$ cat src/rtl/ps2_mouse_master_ctrl.sv
// PS/2 mouse host: reset/wheel-detect/rate/enable init sequence, then 3/4-byte packet assembly.
// Packet outputs and interrupt appear two cycles after the last byte; no backpressure (mouse cannot be stalled).
module ps2_mouse_master_ctrl #(
  parameter int unsigned INIT_WAIT_CYCLES    = 5_000_000,
  parameter int unsigned RESP_TIMEOUT_CYCLES = 2_500_000,
  parameter int unsigned MAX_RETRIES         = 3,
  parameter bit          ENABLE_WHEEL        = 1'b1,
  parameter logic [7:0]  SAMPLE_RATE         = 8'd100
) (
  input  logic       CLK,
  input  logic       RESET,
  output logic       SEND_BYTE,
  output logic [7:0] BYTE_TO_SEND,
  input  logic       BYTE_SENT,
  output logic       READ_ENABLE,
  input  logic [7:0] BYTE_READ,
  input  logic [1:0] BYTE_ERROR_CODE,
  input  logic       BYTE_READY,
  output logic [7:0] MOUSE_STATUS,
  output logic [7:0] MOUSE_DX,
  output logic [7:0] MOUSE_DY,
  output logic [7:0] MOUSE_DZ,
  output logic       WHEEL_PRESENT,
  output logic       SEND_INTERRUPT,
  output logic       INIT_DONE,
  output logic       INIT_FAIL,
  output logic [3:0] CURR_STATE
);

  localparam int unsigned CNT_MAX = (INIT_WAIT_CYCLES > RESP_TIMEOUT_CYCLES) ?
                                    INIT_WAIT_CYCLES : RESP_TIMEOUT_CYCLES;
  localparam int          CW        = $clog2(CNT_MAX + 1);
  localparam logic [CW-1:0] INIT_LIM = CW'(INIT_WAIT_CYCLES);
  localparam logic [CW-1:0] RESP_LIM = CW'(RESP_TIMEOUT_CYCLES);
  localparam logic [3:0]  LAST_STEP = ENABLE_WHEEL ? 4'd10 : 4'd3;
  localparam logic [4:0]  RETRY_LIM = 5'(MAX_RETRIES);

  typedef enum logic [3:0] {
    S_INIT_WAIT = 4'h0,
    S_SEND      = 4'h1,
    S_WAIT_SENT = 4'h2,
    S_WAIT_RESP = 4'h3,
    S_B0        = 4'h4,
    S_B1        = 4'h5,
    S_B2        = 4'h6,
    S_B3        = 4'h7,
    S_EMIT      = 4'h8,
    S_FAULT     = 4'h9
  } state_t;

  // Full-sequence ROM index; without the wheel probe, steps 1..3 map onto the rate/enable tail.
  function automatic logic [3:0] rom_idx(input logic [3:0] step_i);
    if (ENABLE_WHEEL || step_i == 4'd0) rom_idx = step_i;
    else                                rom_idx = step_i + 4'd7;
  endfunction

  function automatic logic [7:0] rom_cmd(input logic [3:0] idx);
    case (idx)
      4'd0:    rom_cmd = 8'hFF;
      4'd1:    rom_cmd = 8'hF3;
      4'd2:    rom_cmd = 8'hC8;
      4'd3:    rom_cmd = 8'hF3;
      4'd4:    rom_cmd = 8'h64;
      4'd5:    rom_cmd = 8'hF3;
      4'd6:    rom_cmd = 8'h50;
      4'd7:    rom_cmd = 8'hF2;
      4'd8:    rom_cmd = 8'hF3;
      4'd9:    rom_cmd = SAMPLE_RATE;
      4'd10:   rom_cmd = 8'hF4;
      default: rom_cmd = 8'hFF;
    endcase
  endfunction

  function automatic logic [1:0] rom_nresp(input logic [3:0] idx);
    case (idx)
      4'd0:    rom_nresp = 2'd3;
      4'd7:    rom_nresp = 2'd2;
      default: rom_nresp = 2'd1;
    endcase
  endfunction

  function automatic logic [7:0] rom_resp(input logic [3:0] idx, input logic [1:0] ri);
    rom_resp = 8'hFA;
    if (idx == 4'd0 && ri == 2'd1)      rom_resp = 8'hAA;
    else if (idx == 4'd0 && ri == 2'd2) rom_resp = 8'h00;
  endfunction

  state_t        state, state_nxt;
  logic [CW-1:0] cnt, cnt_nxt;
  logic [3:0]    step, step_nxt;
  logic [1:0]    ridx, ridx_nxt;
  logic [3:0]    retry, retry_nxt;
  logic          wheel_nxt;
  logic [7:0]    sh_status, sh_dx, sh_dy, sh_dz;
  logic          ld0, ld1, ld2, ld3;

  logic [3:0]    cur_idx;
  logic          id_slot, resp_ok, resp_last, cnt_clr, fail, byte_bad, counting;

  always_comb begin
    cur_idx   = rom_idx(step);
    id_slot   = (cur_idx == 4'd7) && (ridx == 2'd1);
    resp_last = (ridx == rom_nresp(cur_idx) - 2'd1);
    byte_bad  = (BYTE_ERROR_CODE != 2'b00);
    counting  = (state == S_INIT_WAIT) || (state == S_WAIT_SENT) || (state == S_WAIT_RESP);

    state_nxt = state;
    step_nxt  = step;
    ridx_nxt  = ridx;
    retry_nxt = retry;
    wheel_nxt = WHEEL_PRESENT;
    resp_ok   = 1'b0;
    cnt_clr   = 1'b0;
    fail      = 1'b0;
    ld0       = 1'b0;
    ld1       = 1'b0;
    ld2       = 1'b0;
    ld3       = 1'b0;

    case (state)
      S_INIT_WAIT: if (cnt == INIT_LIM) state_nxt = S_SEND;
      S_SEND:      state_nxt = S_WAIT_SENT;
      S_WAIT_SENT: begin
        if (BYTE_SENT) begin
          state_nxt = S_WAIT_RESP;
          ridx_nxt  = 2'd0;
        end else if (cnt == RESP_LIM) begin
          fail = 1'b1;
        end
      end
      S_WAIT_RESP: begin
        if (BYTE_READY) begin
          if (byte_bad) begin
            fail = 1'b1;
          end else if (id_slot) begin
            if (BYTE_READ == 8'h03) begin
              wheel_nxt = 1'b1;
              resp_ok   = 1'b1;
            end else if (BYTE_READ == 8'h00) begin
              resp_ok = 1'b1;
            end else begin
              fail = 1'b1;
            end
          end else if (BYTE_READ == rom_resp(cur_idx, ridx)) begin
            resp_ok = 1'b1;
          end else begin
            fail = 1'b1;
          end
        end else if (cnt == RESP_LIM) begin
          fail = 1'b1;
        end

        if (resp_ok) begin
          // Each accepted byte restarts the per-response timeout.
          cnt_clr = 1'b1;
          if (!resp_last) begin
            ridx_nxt = ridx + 2'd1;
          end else if (step == LAST_STEP) begin
            state_nxt = S_B0;
            retry_nxt = 4'd0;
          end else begin
            step_nxt  = step + 4'd1;
            state_nxt = S_SEND;
          end
        end
      end
      S_B0: begin
        if (BYTE_READY && !byte_bad && BYTE_READ[3]) begin
          ld0       = 1'b1;
          state_nxt = S_B1;
        end
      end
      S_B1: begin
        if (BYTE_READY) begin
          if (byte_bad) state_nxt = S_B0;
          else begin
            ld1       = 1'b1;
            state_nxt = S_B2;
          end
        end
      end
      S_B2: begin
        if (BYTE_READY) begin
          if (byte_bad) state_nxt = S_B0;
          else begin
            ld2       = 1'b1;
            state_nxt = WHEEL_PRESENT ? S_B3 : S_EMIT;
          end
        end
      end
      S_B3: begin
        if (BYTE_READY) begin
          if (byte_bad) state_nxt = S_B0;
          else begin
            ld3       = 1'b1;
            state_nxt = S_EMIT;
          end
        end
      end
      S_EMIT:  state_nxt = S_B0;
      S_FAULT: state_nxt = S_FAULT;
      default: state_nxt = S_INIT_WAIT;
    endcase

    if (fail) begin
      step_nxt  = 4'd0;
      ridx_nxt  = 2'd0;
      wheel_nxt = 1'b0;
      retry_nxt = retry + 4'd1;
      state_nxt = ({1'b0, retry} + 5'd1 == RETRY_LIM) ? S_FAULT : S_INIT_WAIT;
    end

    if (state_nxt != state || cnt_clr || !counting) cnt_nxt = '0;
    else                                            cnt_nxt = cnt + 1'b1;
  end

  always_ff @(posedge CLK) begin
    if (RESET) begin
      state          <= S_INIT_WAIT;
      cnt            <= '0;
      step           <= 4'd0;
      ridx           <= 2'd0;
      retry          <= 4'd0;
      sh_status      <= 8'h00;
      sh_dx          <= 8'h00;
      sh_dy          <= 8'h00;
      sh_dz          <= 8'h00;
      SEND_BYTE      <= 1'b0;
      BYTE_TO_SEND   <= 8'h00;
      READ_ENABLE    <= 1'b0;
      MOUSE_STATUS   <= 8'h00;
      MOUSE_DX       <= 8'h00;
      MOUSE_DY       <= 8'h00;
      MOUSE_DZ       <= 8'h00;
      WHEEL_PRESENT  <= 1'b0;
      SEND_INTERRUPT <= 1'b0;
      INIT_DONE      <= 1'b0;
      INIT_FAIL      <= 1'b0;
    end else begin
      state         <= state_nxt;
      cnt           <= cnt_nxt;
      step          <= step_nxt;
      ridx          <= ridx_nxt;
      retry         <= retry_nxt;
      WHEEL_PRESENT <= wheel_nxt;

      if (ld0) sh_status <= BYTE_READ;
      if (ld1) sh_dx     <= BYTE_READ;
      if (ld2) sh_dy     <= BYTE_READ;
      if (ld3) sh_dz     <= {{4{BYTE_READ[3]}}, BYTE_READ[3:0]};

      // Control outputs follow the next state so they line up with the state they describe.
      SEND_BYTE <= (state_nxt == S_SEND);
      if (state_nxt == S_SEND) BYTE_TO_SEND <= rom_cmd(rom_idx(step_nxt));
      READ_ENABLE <= (state_nxt == S_WAIT_RESP) || (state_nxt == S_B0) || (state_nxt == S_B1) ||
                     (state_nxt == S_B2) || (state_nxt == S_B3) || (state_nxt == S_EMIT);
      INIT_DONE   <= (state_nxt == S_B0) || (state_nxt == S_B1) || (state_nxt == S_B2) ||
                     (state_nxt == S_B3) || (state_nxt == S_EMIT);
      INIT_FAIL   <= (state_nxt == S_FAULT);

      SEND_INTERRUPT <= (state == S_EMIT);
      if (state == S_EMIT) begin
        MOUSE_STATUS <= sh_status;
        MOUSE_DX     <= sh_dx;
        MOUSE_DY     <= sh_dy;
        MOUSE_DZ     <= WHEEL_PRESENT ? sh_dz : 8'h00;
      end
    end
  end

  assign CURR_STATE = state;

endmodule
$ cat config.mk
export PLATFORM = ihp-sg13g2
export DESIGN_NAME = ps2_mouse_master_ctrl
export DESIGN_NICKNAME = d
export VERILOG_FILES = /design/src/rtl/ps2_mouse_master_ctrl.sv
export SDC_FILE = /design/constraint.sdc
export NUM_CORES = 1
export LEC_CHECK = 0
export BUFFER_PORTS_ARGS = -buffer_cell sg13g2_buf_2
export CAP_MARGIN = 10
export CORE_MARGIN = 18
export CORE_UTILIZATION = 59
export CTS_CLUSTER_DIAMETER = 60
export DETAILED_ROUTE_END_ITERATION = 8
export PLACE_DENSITY = 0.91
export SYNTH_ARGS = -nofsm -noshare
export SYNTH_HDL_FRONTEND = slang
export SYNTH_SLANG_ARGS = --single-unit
export TNS_END_PERCENT = 100
$ cat constraint.sdc
create_clock -name CLK -period 2.4 [get_ports CLK]
set_input_delay 0.12 -clock CLK [delete_from_list [all_inputs] [get_ports CLK]]
set_output_delay 0.12 -clock CLK [all_outputs]
set_load 0.03 [all_outputs]
$ cat ihp-sg13g2_excerpts/config.mk
# Some lines of ihp-sg13g2/config.mk
# A value set with ?= is a default, which the design's own settings replace.
export DONT_USE_CELLS += \
sg13g2_lgcp_1 \
sg13g2_sighold \
sg13g2_slgcp_1 \
sg13g2_dfrbp_2
export MIN_ROUTING_LAYER    ?= Metal2
export MAX_ROUTING_LAYER    ?= Metal5
$ cat ihp-sg13g2_excerpts/tech.lef
# Some lines of ihp-sg13g2/lef/sg13g2_tech.lef
LAYER Metal2
  TYPE ROUTING ;
  DIRECTION VERTICAL ;
  PITCH 0.48 ;
  WIDTH 0.20 ;
END Metal2
LAYER Metal3
  TYPE ROUTING ;
  DIRECTION HORIZONTAL ;
  PITCH 0.42 ;
  WIDTH 0.20 ;
END Metal3
LAYER Metal4
  TYPE ROUTING ;
  DIRECTION VERTICAL ;
  PITCH 0.48 ;
  WIDTH 0.20 ;
END Metal4
LAYER Metal5
  TYPE ROUTING ;
  DIRECTION HORIZONTAL ;
  PITCH 0.42 ;
  WIDTH 0.20 ;
END Metal5
# Some lines of ihp-sg13g2/lef/sg13g2_stdcell.lef
SITE CoreSite
  CLASS CORE ;
  SIZE 0.48 BY 3.78 ;
END CoreSite
$ cat ihp-sg13g2_excerpts/setRC.tcl
# Some lines of ihp-sg13g2/setRC.tcl
# kohm/um and pF/um, for estimates until the routed wires are extracted.
set_layer_rc -layer Metal2 -resistance 2.53519E-03 -capacitance 1.69121E-04
set_layer_rc -layer Metal3 -resistance 1.54329E-03 -capacitance 1.82832E-04
set_layer_rc -layer Metal4 -resistance 6.31424E-04 -capacitance 1.66454E-04
set_layer_rc -layer Metal5 -resistance 6.84051E-04 -capacitance 8.57431E-05
set_wire_rc -signal -resistance 2.07259E-03 -capacitance 1.73072E-04
set_wire_rc -clock -resistance 2.48603E-03 -capacitance 1.44812E-04
$ cat ihp-sg13g2_excerpts/cells.lib
/* An excerpt, not the whole library; the values are those that the flow read. It holds, for a
   selection of cell families, the type with the most total area after synthesis of run 1. Some
   cells of the worst setup path after synthesis of run 1 are included. Delay tables are given for
   some arcs of that path. Where several tables fit an arc's edges, the slowest sets its delay;
   tables that set no delay on this path are left out. The other tables are samples, cut to their
   first index points. Other cells, attributes and tables are omitted. */
/* ihp-sg13g2/lib/sg13g2_stdcell_typ_1p20V_25C.lib */
library (sg13g2_stdcell_typ_1p20V_25C) {
  delay_model : table_lookup;
  capacitive_load_unit (1,pf);
  leakage_power_unit : "1pW";
  time_unit : "1ns";
  voltage_unit : "1V";
  nom_temperature : 25;
  nom_voltage : 1.2;
  operating_conditions (sg13g2_stdcell_typ_1p20V_25C) {
    process : 1;
    temperature : 25;
    voltage : 1.2;
  }
  power_lut_template (POWER_7x7ds1) {
    variable_1 : input_transition_time;
    variable_2 : total_output_net_capacitance;
  }
  lu_table_template (TIMING_DELAY_7x7ds1) {
    variable_1 : input_net_transition;
    variable_2 : total_output_net_capacitance;
  }
  power_lut_template (passive_POWER_7x1ds1) {
    variable_1 : input_transition_time;
  }
  cell (sg13g2_a21oi_1) {
    area : 9.072;
    cell_leakage_power : 114.477;
    pin (Y) {
      direction : "output";
      function : "!((A1*A2)+B1)";
    }
    pin (A1) {
      direction : "input";
      capacitance : 0.00301392;
    }
    pin (A2) {
      direction : "input";
      capacitance : 0.00304949;
    }
    pin (B1) {
      direction : "input";
      capacitance : 0.00287829;
    }
  }
  cell (sg13g2_a221oi_1) {
    area : 14.5152;
    pin (Y) {
      direction : "output";
      function : "!((A1*A2)+(B1*B2)+C1)";
      timing () {
        related_pin : "B2";
        timing_sense : negative_unate;
        timing_type : combinational;
        when : "(A1 * !A2 * B1 * !C1)";
        cell_rise (TIMING_DELAY_7x7ds1) {
          index_1 ("0.0186, 0.0966, 0.174, 0.3294, 0.6408, 1.263, 2.5074");
          index_2 ("0.001, 0.0234, 0.039, 0.0648, 0.108, 0.18, 0.3");
          values ( \
            "0.107336, 0.3069, 0.444153, 0.670791, 1.05023, 1.68157, 2.73412", \
            "0.136267, 0.33759, 0.475176, 0.70241, 1.08132, 1.71433, 2.76564", \
            "0.157489, 0.364341, 0.502094, 0.729024, 1.10886, 1.74051, 2.79396", \
            "0.190059, 0.415989, 0.55627, 0.784059, 1.16386, 1.79589, 2.8489", \
            "0.23475, 0.5061, 0.657984, 0.894278, 1.27707, 1.90975, 2.9628", \
            "0.292029, 0.639331, 0.81966, 1.08393, 1.48967, 2.13348, 3.18669", \
            "0.375875, 0.83052, 1.06028, 1.38107, 1.84952, 2.54799, 3.6347" \
          );
        }
      }
    }
    pin (A1) {
      direction : "input";
      capacitance : 0.00296655;
    }
    pin (A2) {
      direction : "input";
      capacitance : 0.00300247;
    }
    pin (B1) {
      direction : "input";
      capacitance : 0.00292453;
    }
    pin (B2) {
      direction : "input";
      capacitance : 0.00302059;
    }
    pin (C1) {
      direction : "input";
      capacitance : 0.0028559;
    }
  }
  cell (sg13g2_and2_1) {
    area : 9.072;
    pin (X) {
      direction : "output";
      function : "(A*B)";
      timing () {
        related_pin : "A";
        timing_sense : positive_unate;
        timing_type : combinational;
        cell_fall (TIMING_DELAY_7x7ds1) {
          index_1 ("0.0186, 0.0966, 0.174, 0.3294, 0.6408, 1.263, 2.5074");
          index_2 ("0.001, 0.0234, 0.039, 0.0648, 0.108, 0.18, 0.3");
          values ( \
            "0.0563805, 0.112298, 0.147222, 0.204624, 0.300712, 0.460432, 0.726591", \
            "0.0899375, 0.147249, 0.182314, 0.239771, 0.335786, 0.49548, 0.761665", \
            "0.110853, 0.169767, 0.205039, 0.262522, 0.358589, 0.518246, 0.784509", \
            "0.140165, 0.202738, 0.237988, 0.295713, 0.391837, 0.551474, 0.817923", \
            "0.17905, 0.249424, 0.284744, 0.342241, 0.438109, 0.597907, 0.863936", \
            "0.227488, 0.309959, 0.347951, 0.405457, 0.50094, 0.660734, 0.925887", \
            "0.285461, 0.388652, 0.430163, 0.490395, 0.588358, 0.747735, 1.01289" \
          );
        }
      }
    }
    pin (A) {
      direction : "input";
      capacitance : 0.00254256;
    }
    pin (B) {
      direction : "input";
      capacitance : 0.00253612;
    }
  }
  cell (sg13g2_dfrbpq_1) {
    area : 48.9888;
    cell_leakage_power : 510.516;
    pin (Q) {
      direction : "output";
      function : "IQ";
    }
    pin (CLK) {
      direction : "input";
      capacitance : 0.00276968;
      internal_power () {
        rise_power (passive_POWER_7x1ds1) {
          index_1 ("0.0186, 0.0966");
          values ( \
            "0.0110468, 0.0106605" \
          );
        }
      }
    }
    pin (D) {
      direction : "input";
      capacitance : 0.00141962;
    }
    pin (RESET_B) {
      direction : "input";
      capacitance : 0.00508666;
    }
    ff (IQ,IQN) {
      clear : "RESET_B'";
      clocked_on : "CLK";
      next_state : "D";
    }
  }
  cell (sg13g2_nand2_1) {
    area : 7.2576;
    cell_leakage_power : 81.2456;
    pin (Y) {
      direction : "output";
      function : "!(A*B)";
      internal_power () {
        related_pin : "B";
        rise_power (POWER_7x7ds1) {
          index_1 ("0.0186, 0.0966, 0.174");
          index_2 ("0.001, 0.0234");
          values ( \
            "0.00191815, 0.00206323", \
            "0.00176814, 0.00192937", \
            "0.00188254, 0.00186873" \
          );
        }
      }
    }
    pin (A) {
      direction : "input";
      capacitance : 0.00288593;
    }
    pin (B) {
      direction : "input";
      capacitance : 0.00297812;
    }
  }
  cell (sg13g2_nor3_2) {
    area : 16.3296;
    cell_leakage_power : 185.71;
    pin (Y) {
      direction : "output";
      function : "!(A+B+C)";
      timing () {
        related_pin : "A";
        timing_sense : negative_unate;
        timing_type : combinational;
        cell_rise (TIMING_DELAY_7x7ds1) {
          index_1 ("0.0186, 0.0966, 0.174, 0.3294, 0.6408, 1.263, 2.5074");
          index_2 ("0.001, 0.0468, 0.078, 0.1296, 0.216, 0.36, 0.6");
          values ( \
            "0.0698204, 0.274513, 0.411829, 0.638429, 1.01783, 1.65016, 2.70379", \
            "0.0948904, 0.301871, 0.439684, 0.66699, 1.04692, 1.67923, 2.73304", \
            "0.109775, 0.323608, 0.461461, 0.688967, 1.06903, 1.70201, 2.75691", \
            "0.128533, 0.362803, 0.502901, 0.731004, 1.11134, 1.74478, 2.79978", \
            "0.149125, 0.428172, 0.57874, 0.814054, 1.19694, 1.83053, 2.88534", \
            "0.168562, 0.527175, 0.698296, 0.957682, 1.35908, 2.00138, 3.05584", \
            "0.199321, 0.666973, 0.881741, 1.18385, 1.63132, 2.31513, 3.39595" \
          );
        }
      }
    }
    pin (A) {
      direction : "input";
      capacitance : 0.00575969;
    }
    pin (B) {
      direction : "input";
      capacitance : 0.0057518;
    }
    pin (C) {
      direction : "input";
      capacitance : 0.00557185;
    }
  }
}
## The excerpt's cells in the synthesized netlist of run 1

Cells by type:

| cell type | count | area of all instances (um^2) |
|---|---|---|
| dfrbpq_1 | 107 | 5,241.8 |
| nand2_1 | 104 | 754.8 |
| a21oi_1 | 67 | 607.8 |
| nor3_2 | 20 | 326.6 |
| and2_1 | 26 | 235.9 |
| a221oi_1 | 6 | 87.1 |
| other types (32) | 300 | 3,117.0 |
| all cells | 630 | 10,371.0 |

## Cell delays on the worst setup path before layout of run 1

OpenSTA, ideal clock, no wires.

| start of the path | value |
|---|---|
| path type | register to register |
| launch clock arrival | 0.0000 ns |

Arcs:

| cell type | arc | edges | slew at the input (ns) | fanout | load capacitance (pF) | cell delay (ns) |
|---|---|---|---|---|---|---|
| dfrbpq_1 | CLK to Q | rise to fall | 0.0000 | 1 | 0.0168 | 0.1839 |
| buf_16 | A to X | fall to fall | 0.0597 | 9 | 0.0279 | 0.0875 |
| nor4_2 | B to Y | fall to rise | 0.0226 | 4 | 0.0115 | 0.1707 |
| a21o_2 | A1 to X | rise to rise | 0.1587 | 2 | 0.0090 | 0.1597 |
| nand2_2 | B to Y | rise to fall | 0.0407 | 1 | 0.0030 | 0.0447 |
| a221oi_1 | B2 to Y | fall to rise | 0.0288 | 5 | 0.0166 | 0.2505 |
| nand2_2 | B to Y | rise to fall | 0.2735 | 4 | 0.0113 | 0.1159 |
| and2_1 | A to X | fall to fall | 0.0748 | 1 | 0.0084 | 0.0994 |
| buf_8 | A to X | fall to fall | 0.0378 | 10 | 0.0282 | 0.0818 |
| a22oi_1 | A2 to Y | fall to rise | 0.0267 | 4 | 0.0149 | 0.1459 |
| a21oi_2 | A1 to Y | rise to fall | 0.1670 | 5 | 0.0260 | 0.1501 |
| buf_8 | A to X | fall to fall | 0.1146 | 10 | 0.0582 | 0.1266 |
| nor3_2 | A to Y | fall to rise | 0.0400 | 1 | 0.0014 | 0.0785 |

| at the end point | value |
|---|---|
| arrival | 1.6952 ns |
| data required time | 2.2674 ns |
| setup slack | 0.5722 ns |

==> impl_metrics.tcl, run 1 <==
set metrics [dict create \
    status "finished, violations left" \
    violations "fanout limit" \
    synth_top_area_frac 0.5054 \
    hpwl_mm 14.35 \
    crit_path_top_delay_cell "nor4_2" \
    overflow 0 \
    rows 34 \
    crit_chain "nor4_2 > nand3_1 > a221oi_1 > a21o_2 > a21o_2 > a21oi_1 > a22oi_1 > a21oi_2 > buf_1 > nor3_2" \
    route.detailed.drc 0 \
    fin_worst_skew_ns 0.005259 \
    grt_start_max_net_pins 17 \
    finish.utilization 0.7071 \
    crit_type "register to register" \
    antenna_found_initial 0 \
    dieArea_sq_mm 0.02842 \
    cts_resized 0 \
    finalCritPeriodShare 0.9052 \
    relSlewSlack 0.8055 \
    synth_warnings 1 \
    diodes 0 \
    cts_buffers 17 \
    drtIter0Drc 329 \
    cts-htree-levels 4 \
    routed_wl_mm 18.37 \
    post_dp_cell_area_sq_mm 0.01148 \
    grtUsageTotal 0.09060 \
    antenna_left 0 \
    rsz0062_at_grt "false" \
    insertion_delay_ns 0.34 \
    core_area_sq_mm 0.01696 \
    tap_cells 0 \
    worst_setup_path_end_kind "register" \
    initial_core_util 0.6113 \
    drv_fanout 1 \
    hold_slack_ns 0.02278 \
    cp.arrival_ns 2.38 \
    die_height_um 168.6 \
    top_layer_used "Metal5" \
    cpMostUsedCell "a21o_2" \
    crit_path_start_kind "register" \
    path_clk_slew_ns 0.04 \
    fin_setup_tns_ns 0 \
    stdcell_area_sq_mm 0.01200 \
    root_buffer "buf_4" \
    portBuffers 63 \
    hold_viol_final 0 \
    path_buf_inv 1 \
    metal4_length_um 942 \
    ios 64 \
    routabilityCongestion 0.5336 \
    hp-class "input pin to register" \
    drive_gt1_frac 0.1373 \
    yosysMostFrequentCell "dfrbpq_1" \
    post_drt_wl_per_cell_um 22.52 \
    worstPathRequired_ns 2.60 \
    die_x_um 168.6 \
    synth_top_cells_by_area "dfrbpq_1, nand2_1, a21oi_1, nor3_2, buf_1" \
    yosysTopAreaCell "dfrbpq_1" \
    clock-sinks 107 \
    grt_pass1_wl_mm 30.22 \
    firstDrtPassIters 5 \
    synth_common_cells "dfrbpq_1, nand2_1, a21oi_1, buf_1, nor2_1" \
    vias_per_cell 5.942 \
    area_growth_pct 15.66 \
    crit_fanout 7 \
    max-vdd-ir-drop_v 0.002796 \
    ys_ff_latch 107 \
    slowest_delay_ns 0.25 \
    avgSynthCellArea_sq_um 16.46 \
    synthCells 630 \
    synth_ff_type "dfrbpq_1" \
    p_leak_nw 372.4 \
    metal3_length_mm 8.038 \
    nFillCells 791 \
    p_per_area_mw_per_mm2 286.6 \
    place_inst 788 \
    ys_seq_area_frac 0.5054 \
    vias 4849 \
    fin_cells 816 \
    grt_pass1_vias 4985 \
    fmax_mhz 460.3 \
    cp_top_family "compound AO/OA/AOI/OAI gates" \
    netlist_area_sq_mm 0.01037 \
    slew_violations 0 \
    setup_viol 0 \
    cts_tree "done" \
    nets 827 \
    layout_min_cycle_time_ns 2.172 \
    synth_cell_types 38 \
    wl_metal2_mm 9.377 \
    tightest_slew_ns 0.4877 \
    max_cap_viol_count 0 \
    cts_buffer_depth 2 \
]
layout make-up:
type	count	area (sq um)	share of cell area
multi-input combinational	451	4487	0.3741
sequential	107	5242	0.4370
tie	107	776.6	0.06474
clock inverter	5	27.22	0.002269
timing repair buffer	109	961.6	0.08017
clock buffer	17	391.9	0.03267
inverter	20	108.9	0.009076
placed cells by master (no fill, tap or decap), types with 13 or more instances in the layout:
cell type,n
buf_1,39
dfrbpq_1,107
mux2_1,14
o21ai_1,16
nor3_2,20
nand2_1,104
nor2_1,37
buf_2,64
nand3_1,23
a21oi_1,67
inv_1,25
and2_1,26
buf_8,16
tiehi,107
nand4_1,16
xnor2_1,16
nand2b_1,18
nor3_1,13
per-stage QoR:
step	worst slack, ns	power, mW
floorplan	0.5722	2.503
global placement	0.4006	2.527
detailed placement	0.2693	2.530
CTS	0.2594	3.456
global route	0.04132	3.542
finish	0.2276	3.438
flip-flops by register name, indices dropped and copies added (netlist names), 2 cells and up:
name,cells
sh_dz,4
MOUSE_STATUS,8
MOUSE_DX,8
MOUSE_DZ,4
sh_dy,8
cur_idx,4
sh_status,8
CURR_STATE,4
cnt,23
retry,4
sh_dx,8
BYTE_TO_SEND,8
MOUSE_DY,8
ridx,2
worst paths after layout:
path / start / endpoint / slack (ns) / cells after the start
max reg2reg: cur_idx[2] / cnt[17] / 0.23 / 10
min: BYTE_READ[0] / sh_dx[0] / 0.02 / 3
min reg2reg: sh_dy[5] / MOUSE_DY[5] / 0.29 / 2
max: cur_idx[2] / cnt[17] / 0.23 / 10
logic make-up (layout without fill, tap and decap cells):
kind of cell | Yosys count | in the layout | synth area share
flops | 107 | 107 | 0.5054
buf+inv | 71 | 151 | 0.06123
xor+xnor | 26 | 26 | 0.03639
other cells | 1 | 107 | 0.0006998
simple gates | 312 | 312 | 0.2783
compound gates | 99 | 99 | 0.09341
mux | 14 | 14 | 0.02449
routing by layer:
metal,vias to the layer above,GRT usage
Metal5,-,0
Metal4,6,0.005136
Metal3,187,0.1346
Metal2,2180,0.2353
Metal1,2476,-
power by group:
group / total, mW / switching, mW / internal (mW)
logic: 0.0886 / 0.0636 / 0.0250
clock network: 0.925 / 0.415 / 0.510
registers: 2.42 / 0.00582 / 2.42
worst min-delay path, cell delays in order:
cell and delay [ns]:
buf_2 0.11, nand2_1 0.05, a21oi_1 0.05
timing repair:
action,in CTS,in global routing
setup buffers,0,0
endpoints found under the setup margin,0,0
hold endpoints to repair,12,1
hold buffers,5,1
Note: power is estimated with default switching activity, not from simulation.
==> run 2: changes to the inputs <==
- ABC_AREA: unset -> 1
- CORE_UTILIZATION: 59 -> 58
==> impl_metrics.tcl, run 2 <==
set metrics [dict create \
    area_growth_pct 18.91 \
    crit_path_start_kind "register" \
    path_clk_slew_ns 0.04 \
    yosys.area_share.simple 0.2358 \
    yosysTopAreaCell "dfrbpq_1" \
    setup_viol 0 \
    yosysMostFrequentCell "dfrbpq_1" \
    portBuffers 63 \
    antenna_left 0 \
    relSlewSlack 0.8683 \
    tap_cells 0 \
    stdcell_area_sq_mm 0.01143 \
    finalCritPeriodShare 0.9002 \
    post_drt_wl_per_cell_um 20.82 \
    vias_per_cell 5.584 \
    violations "fanout limit" \
    max-vdd-ir-drop_v 0.004342 \
    drive_gt1_frac 0.1253 \
    netlist_area_sq_mm 0.009613 \
    synth_top_area_frac 0.5453 \
    synthCells 642 \
    ys_seq_area_frac 0.5453 \
    hp-class "input pin to register" \
    root_buffer "buf_4" \
    hold_viol_final 0 \
    crit_type "register to register" \
    antenna_found_initial 0 \
    largest_reg_flops 23 \
    ios 64 \
    p_leak_nw 346.9 \
    routed_wl_mm 17.45 \
    routabilityCongestion 0.4726 \
    firstDrtPassIters 4 \
    synth_compound_area_frac 0.1357 \
    synthMuxAreaShare 0 \
    synth_common_cells "dfrbpq_1, inv_1, nand2_1, a21oi_1, nor2_1" \
    vias 4679 \
    cts_buffer_depth 2 \
    synth_comb_area_leader "simple AND/OR/NAND/NOR gates" \
    ys_ff_latch 107 \
    grt_pass1_vias 4606 \
    cts_buffers 17 \
    diodes 0 \
    avgSynthCellArea_sq_um 14.97 \
    layout_min_cycle_time_ns 2.161 \
    clock-sinks 107 \
    initial_core_util 0.6013 \
    fmax_mhz 462.9 \
    core_area_sq_mm 0.01599 \
    rsz0062_at_grt "false" \
    p_per_area_mw_per_mm2 299.2 \
    rows 33 \
    drv_fanout 1 \
    synth_ff_type "dfrbpq_1" \
    slew_violations 0 \
    drtIter0Drc 260 \
    cp.arrival_ns 2.38 \
    grt_start_max_net_pins 17 \
    dieArea_sq_mm 0.02714 \
    cts_tree "done" \
    top_register "cnt" \
    hold_path_startpoint "BYTE_READ[0]" \
    tightest_slew_ns 0.3303 \
    synth_cell_types 27 \
    wl_metal2_mm 9.684 \
    die_height_um 164.7 \
    crit_fanout 8 \
    cts_setup_buffers 0 \
    grt_pass1_wl_mm 28.07 \
    status "finished, violations left" \
    synth_top_cells_by_area "dfrbpq_1, a21oi_1, nand2_1, o21ai_1, nor2_1" \
    fin_setup_tns_ns 0 \
    fin_worst_skew_ns 0.006576 \
    insertion_delay_ns 0.34 \
    worstReg2RegStart "cur_idx[1]" \
    cts-htree-levels 4 \
    route.detailed.drc 0 \
    overflow 0 \
    max_cap_viol_count 0 \
    post_dp_cell_area_sq_mm 0.01093 \
    metal4_length_um 782 \
    grtUsageTotal 0.08930 \
    die_x_um 164.7 \
    synth_warnings 1 \
    worstPathRequired_ns 2.62 \
    layout_common_cells "dfrbpq_1, tiehi, inv_1" \
    startpoint "cur_idx[1]" \
    metal3_length_mm 6.980 \
    synth_xor_area_frac 0.007550 \
    cts_resized 0 \
    nets 849 \
    worst_setup_path_end_kind "register" \
    hpwl_mm 13.78 \
]
-- run 2: worst paths after layout --
kind	to	slack [ns]	cells past startpoint
worst min register to register	cnt[0]	0.28	1
worst min-delay path	sh_dx[0]	0.02	3
worst max register to register	BYTE_TO_SEND[3]	0.24	17
worst max-delay path	BYTE_TO_SEND[3]	0.24	17
-- run 2: critical path: stages (launching register included) --
cell,delay [ns]
dfrbpq_1,0.22
nor2_1,0.10
nand2_1,0.10
nor2_1,0.10
nand2_1,0.07
nand2_1,0.06
nand2_1,0.06
nand2_1,0.04
nand2_1,0.06
nand2_2,0.06
nand2_2,0.07
nand2_1,0.10
o21ai_1,0.11
o21ai_1,0.25
nand3_1,0.37
buf_1,0.16
nor2_1,0.07
nor3_1,0.04
-- run 2: per-layer routing --
metal / global-route usage / up-vias / part of all wire
Metal1: - / 2449 / -
Metal2: 0.2405 / 2073 / 0.56
Metal3: 0.1278 / 157 / 0.40
Metal4: 0.002033 / 0 / 0.045
Metal5: 0 / - / 0
-- run 2: repair_timing --
action                                 CTS  global route
hold buffers                             5             0
setup endpoints to repair                0             0
endpoints found under the hold margin   10             0
-- run 2: cells by family after synthesis --
logic type                count (synthesis)
AOI/OAI and AO/OA                       142
xor gates and xnor gates                  5
buffers and inverters                   118
DFF                                     107
other                                     1
and+or+nand+nor                         269
-- run 2: metrics by stage --
| step | power [mW] | worst slack (ns) | utilization | instances | hold slack (ns) |
|---|---|---|---|---|---|
| 6_report | 3.420 | 0.2395 | 0.7150 | 838 | 0.02285 |
| 2_1_floorplan | 2.491 | 0.7133 | - | 748 | 0.2316 |
| 5_1_grt | 3.510 | 0.02423 | 0.7150 | 838 | 0.004598 |
| 3_3_place_gp | 2.512 | 0.4118 | 0.6837 | 811 | 0.2685 |
| 4_1_cts | 3.438 | 0.2715 | 0.7150 | 838 | 0.006868 |
| 3_5_place_dp | 2.514 | 0.2821 | 0.6837 | 811 | 0.2769 |
-- run 2: area by class of cell --
cell class	count	area [sq um]
clock inverters	5	27.22
tie cells	107	776.6
flip-flops and latches	107	5242
multi-input cells	416	3643
fillers	718	4556
repair buffers	98	870.9
inverters	88	479.0
clock buffers	17	391.9
-- run 2: where the power goes --
group / internal [mW] / total, mW / switching, mW
Sequential: 2.41 / 2.41 / 0.00202
Clock: 0.510 / 0.923 / 0.413
Combinational: 0.0216 / 0.0824 / 0.0607
==> run 3: changes to the inputs <==
- clock period: 2.4 -> 2.3 ns (I/O delays scaled with it)
==> impl_metrics.tcl, run 3 (synthesis gave the netlist of run 2 again) <==
set metrics [dict create \
    finish.utilization 0.7173 \
    drive_gt1_frac 0.1269 \
    portBuffers 63 \
    hold_viol_final 0 \
    initial_core_util 0.6013 \
    p_per_area_mw_per_mm2 310.5 \
    path_buf_inv 0 \
    die_height_um 164.7 \
    r2r_cells 18 \
    path_clk_slew_ns 0.04 \
    tightest_slew_ns 0.2478 \
    dp_slack_ns 0.2532 \
    crit_type "register to register" \
    worst_slack_ns 0.2196 \
    top_register "cnt" \
    max_cap_viol_count 0 \
    cp_num_cells 18 \
    hold_path_startpoint "BYTE_READ[0]" \
    hold_depth 3 \
    max-vdd-ir-drop_v 0.005641 \
    cpMostUsedCell "nand2_2" \
    fin_worst_skew_ns 0.004984 \
    insertion_delay_ns 0.34 \
    crit_path_top_delay_cell "dfrbpq_1" \
    core_area_sq_mm 0.01599 \
    hpwl_mm 13.96 \
    post_drt_wl_per_cell_um 21.31 \
    grt_start_max_net_pins 17 \
    seq_area_sq_mm 0.005242 \
    crit_chain "nand2_2 > nor2b_2 > nand2_2 > nor2_2 > nand2_2 > nor2b_2 > nand2_2 > nor2b_2 > nand2_2 > nor2_2 > nand2_2 > nor2b_2 > nand2_2 > nor2_2 > nand3_1 > nor3_2 > nand3_1 > a21oi_1" \
    clock-sinks 107 \
    slew_violations 0 \
    setup_viol 0 \
    grt_pass1_wl_mm 28.67 \
    cts_buffer_depth 2 \
    area_growth_pct 19.29 \
    root_buffer "buf_4" \
    violations "fanout limit" \
    hold_end "sh_dx[0]" \
    power.total_mw 3.560 \
    startpoint "cnt[0]" \
    cp_top_family "simple AND/OR/NAND/NOR gates" \
    worstReg2RegStart "cnt[0]" \
    grt_pass1_vias 4675 \
    layout_common_cells "dfrbpq_1, tiehi, inv_1" \
    antenna_left 0 \
    worst_setup_path_end_kind "register" \
    hp-class "input pin to register" \
    route.detailed.drc 0 \
    firstDrtPassIters 5 \
    cp.arrival_ns 2.29 \
    slowest_delay_ns 0.21 \
    ff2ff_setup_slack_ns 0.22 \
    cts-htree-levels 4 \
    antenna_found_initial 0 \
    relSlewSlack 0.9012 \
    drv_fanout 1 \
    cts_buffers 17 \
    overflow 0 \
    die_x_um 164.7 \
    p_leak_nw 345.4 \
    crit_path_start_kind "register" \
    tap_cells 0 \
    status "finished, violations left" \
    fmax_mhz 480.7 \
    r2r-end "cnt[22]" \
    grtUsageTotal 0.09086 \
    routabilityCongestion 0.4934 \
    finalCritPeriodShare 0.9045 \
    nets 854 \
    layout_min_cycle_time_ns 2.080 \
    ios 64 \
    worstPathRequired_ns 2.51 \
    crit_fanout 4 \
    drtIter0Drc 346 \
    multi_input_area_sq_mm 0.003643 \
    vias 4766 \
    vias_per_cell 5.654 \
    nFillCells 720 \
    diodes 0 \
    dieArea_sq_mm 0.02714 \
    largest_reg_flops 23 \
    cts_tree "done" \
    routed_wl_mm 17.97 \
    rows 33 \
    hold_slack_ns 0.03016 \
]
run 3: cell types whose count changed in the layout (fill, tap and decap cells not counted), sizes merged:
cell,before,now
dlygate4sd3,5,4
buf,110,116
run 3: timing repair:
action / 4_1_cts / 5_1_grt
setup buffers: 0 / 6
endpoints found under the setup margin: 0 / 8
hold buffers: 4 / 0
endpoints found under the hold margin: 11 / 0
resized for setup: 0 / 1
run 3: how the worst max path moves through the flow:
stage,to,slack (ns)
5_1_grt,BYTE_TO_SEND[0],-0.01
3_5_place_dp,BYTE_TO_SEND[3],0.25
3_3_place_gp,BYTE_TO_SEND[2],0.36
6_report,cnt[22],0.22
4_1_cts,BYTE_TO_SEND[1],0.18
2_1_floorplan,cnt[10],0.61
run 3: report_power, final:
part / internal (mW) / switching (mW)
clock network: 0.531 / 0.424
registers: 2.52 / 0.00198
logic: 0.0214 / 0.0637
run 3: metrics by stage:
step                      std cells  setup TNS (ns)  cell area [sq um]
after detailed placement        811               0              10930
after floorplan                 748               0              10380
after global placement          811               0              10930
after global routing            843        -0.01014              11470
final                           843               0              11470
after CTS                       837               0              11410
run 3: cell type report:
| cell class | instances | area share |
|---|---|---|
| clock inverters | 5 | 0.002373 |
| clock buffers | 17 | 0.03418 |
| inverters | 88 | 0.04177 |
| multi-input cells | 416 | 0.3177 |
| flip-flops and latches | 107 | 0.4571 |
| repair buffers | 103 | 0.07911 |
| tie cells | 107 | 0.06772 |
run 3: routing by layer:
metal	routed length [um]	GRT usage	vias to the layer above
Metal3	7022	0.1271	161
Metal2	10140	0.2476	2141
Metal5	12	0	-
Metal4	786	0.002879	4
Metal1	-	-	2460
run 3: worst min-delay path: stages:
cell and delay (ns):
buf_2 0.09, o21ai_1 0.10, a21oi_1 0.03
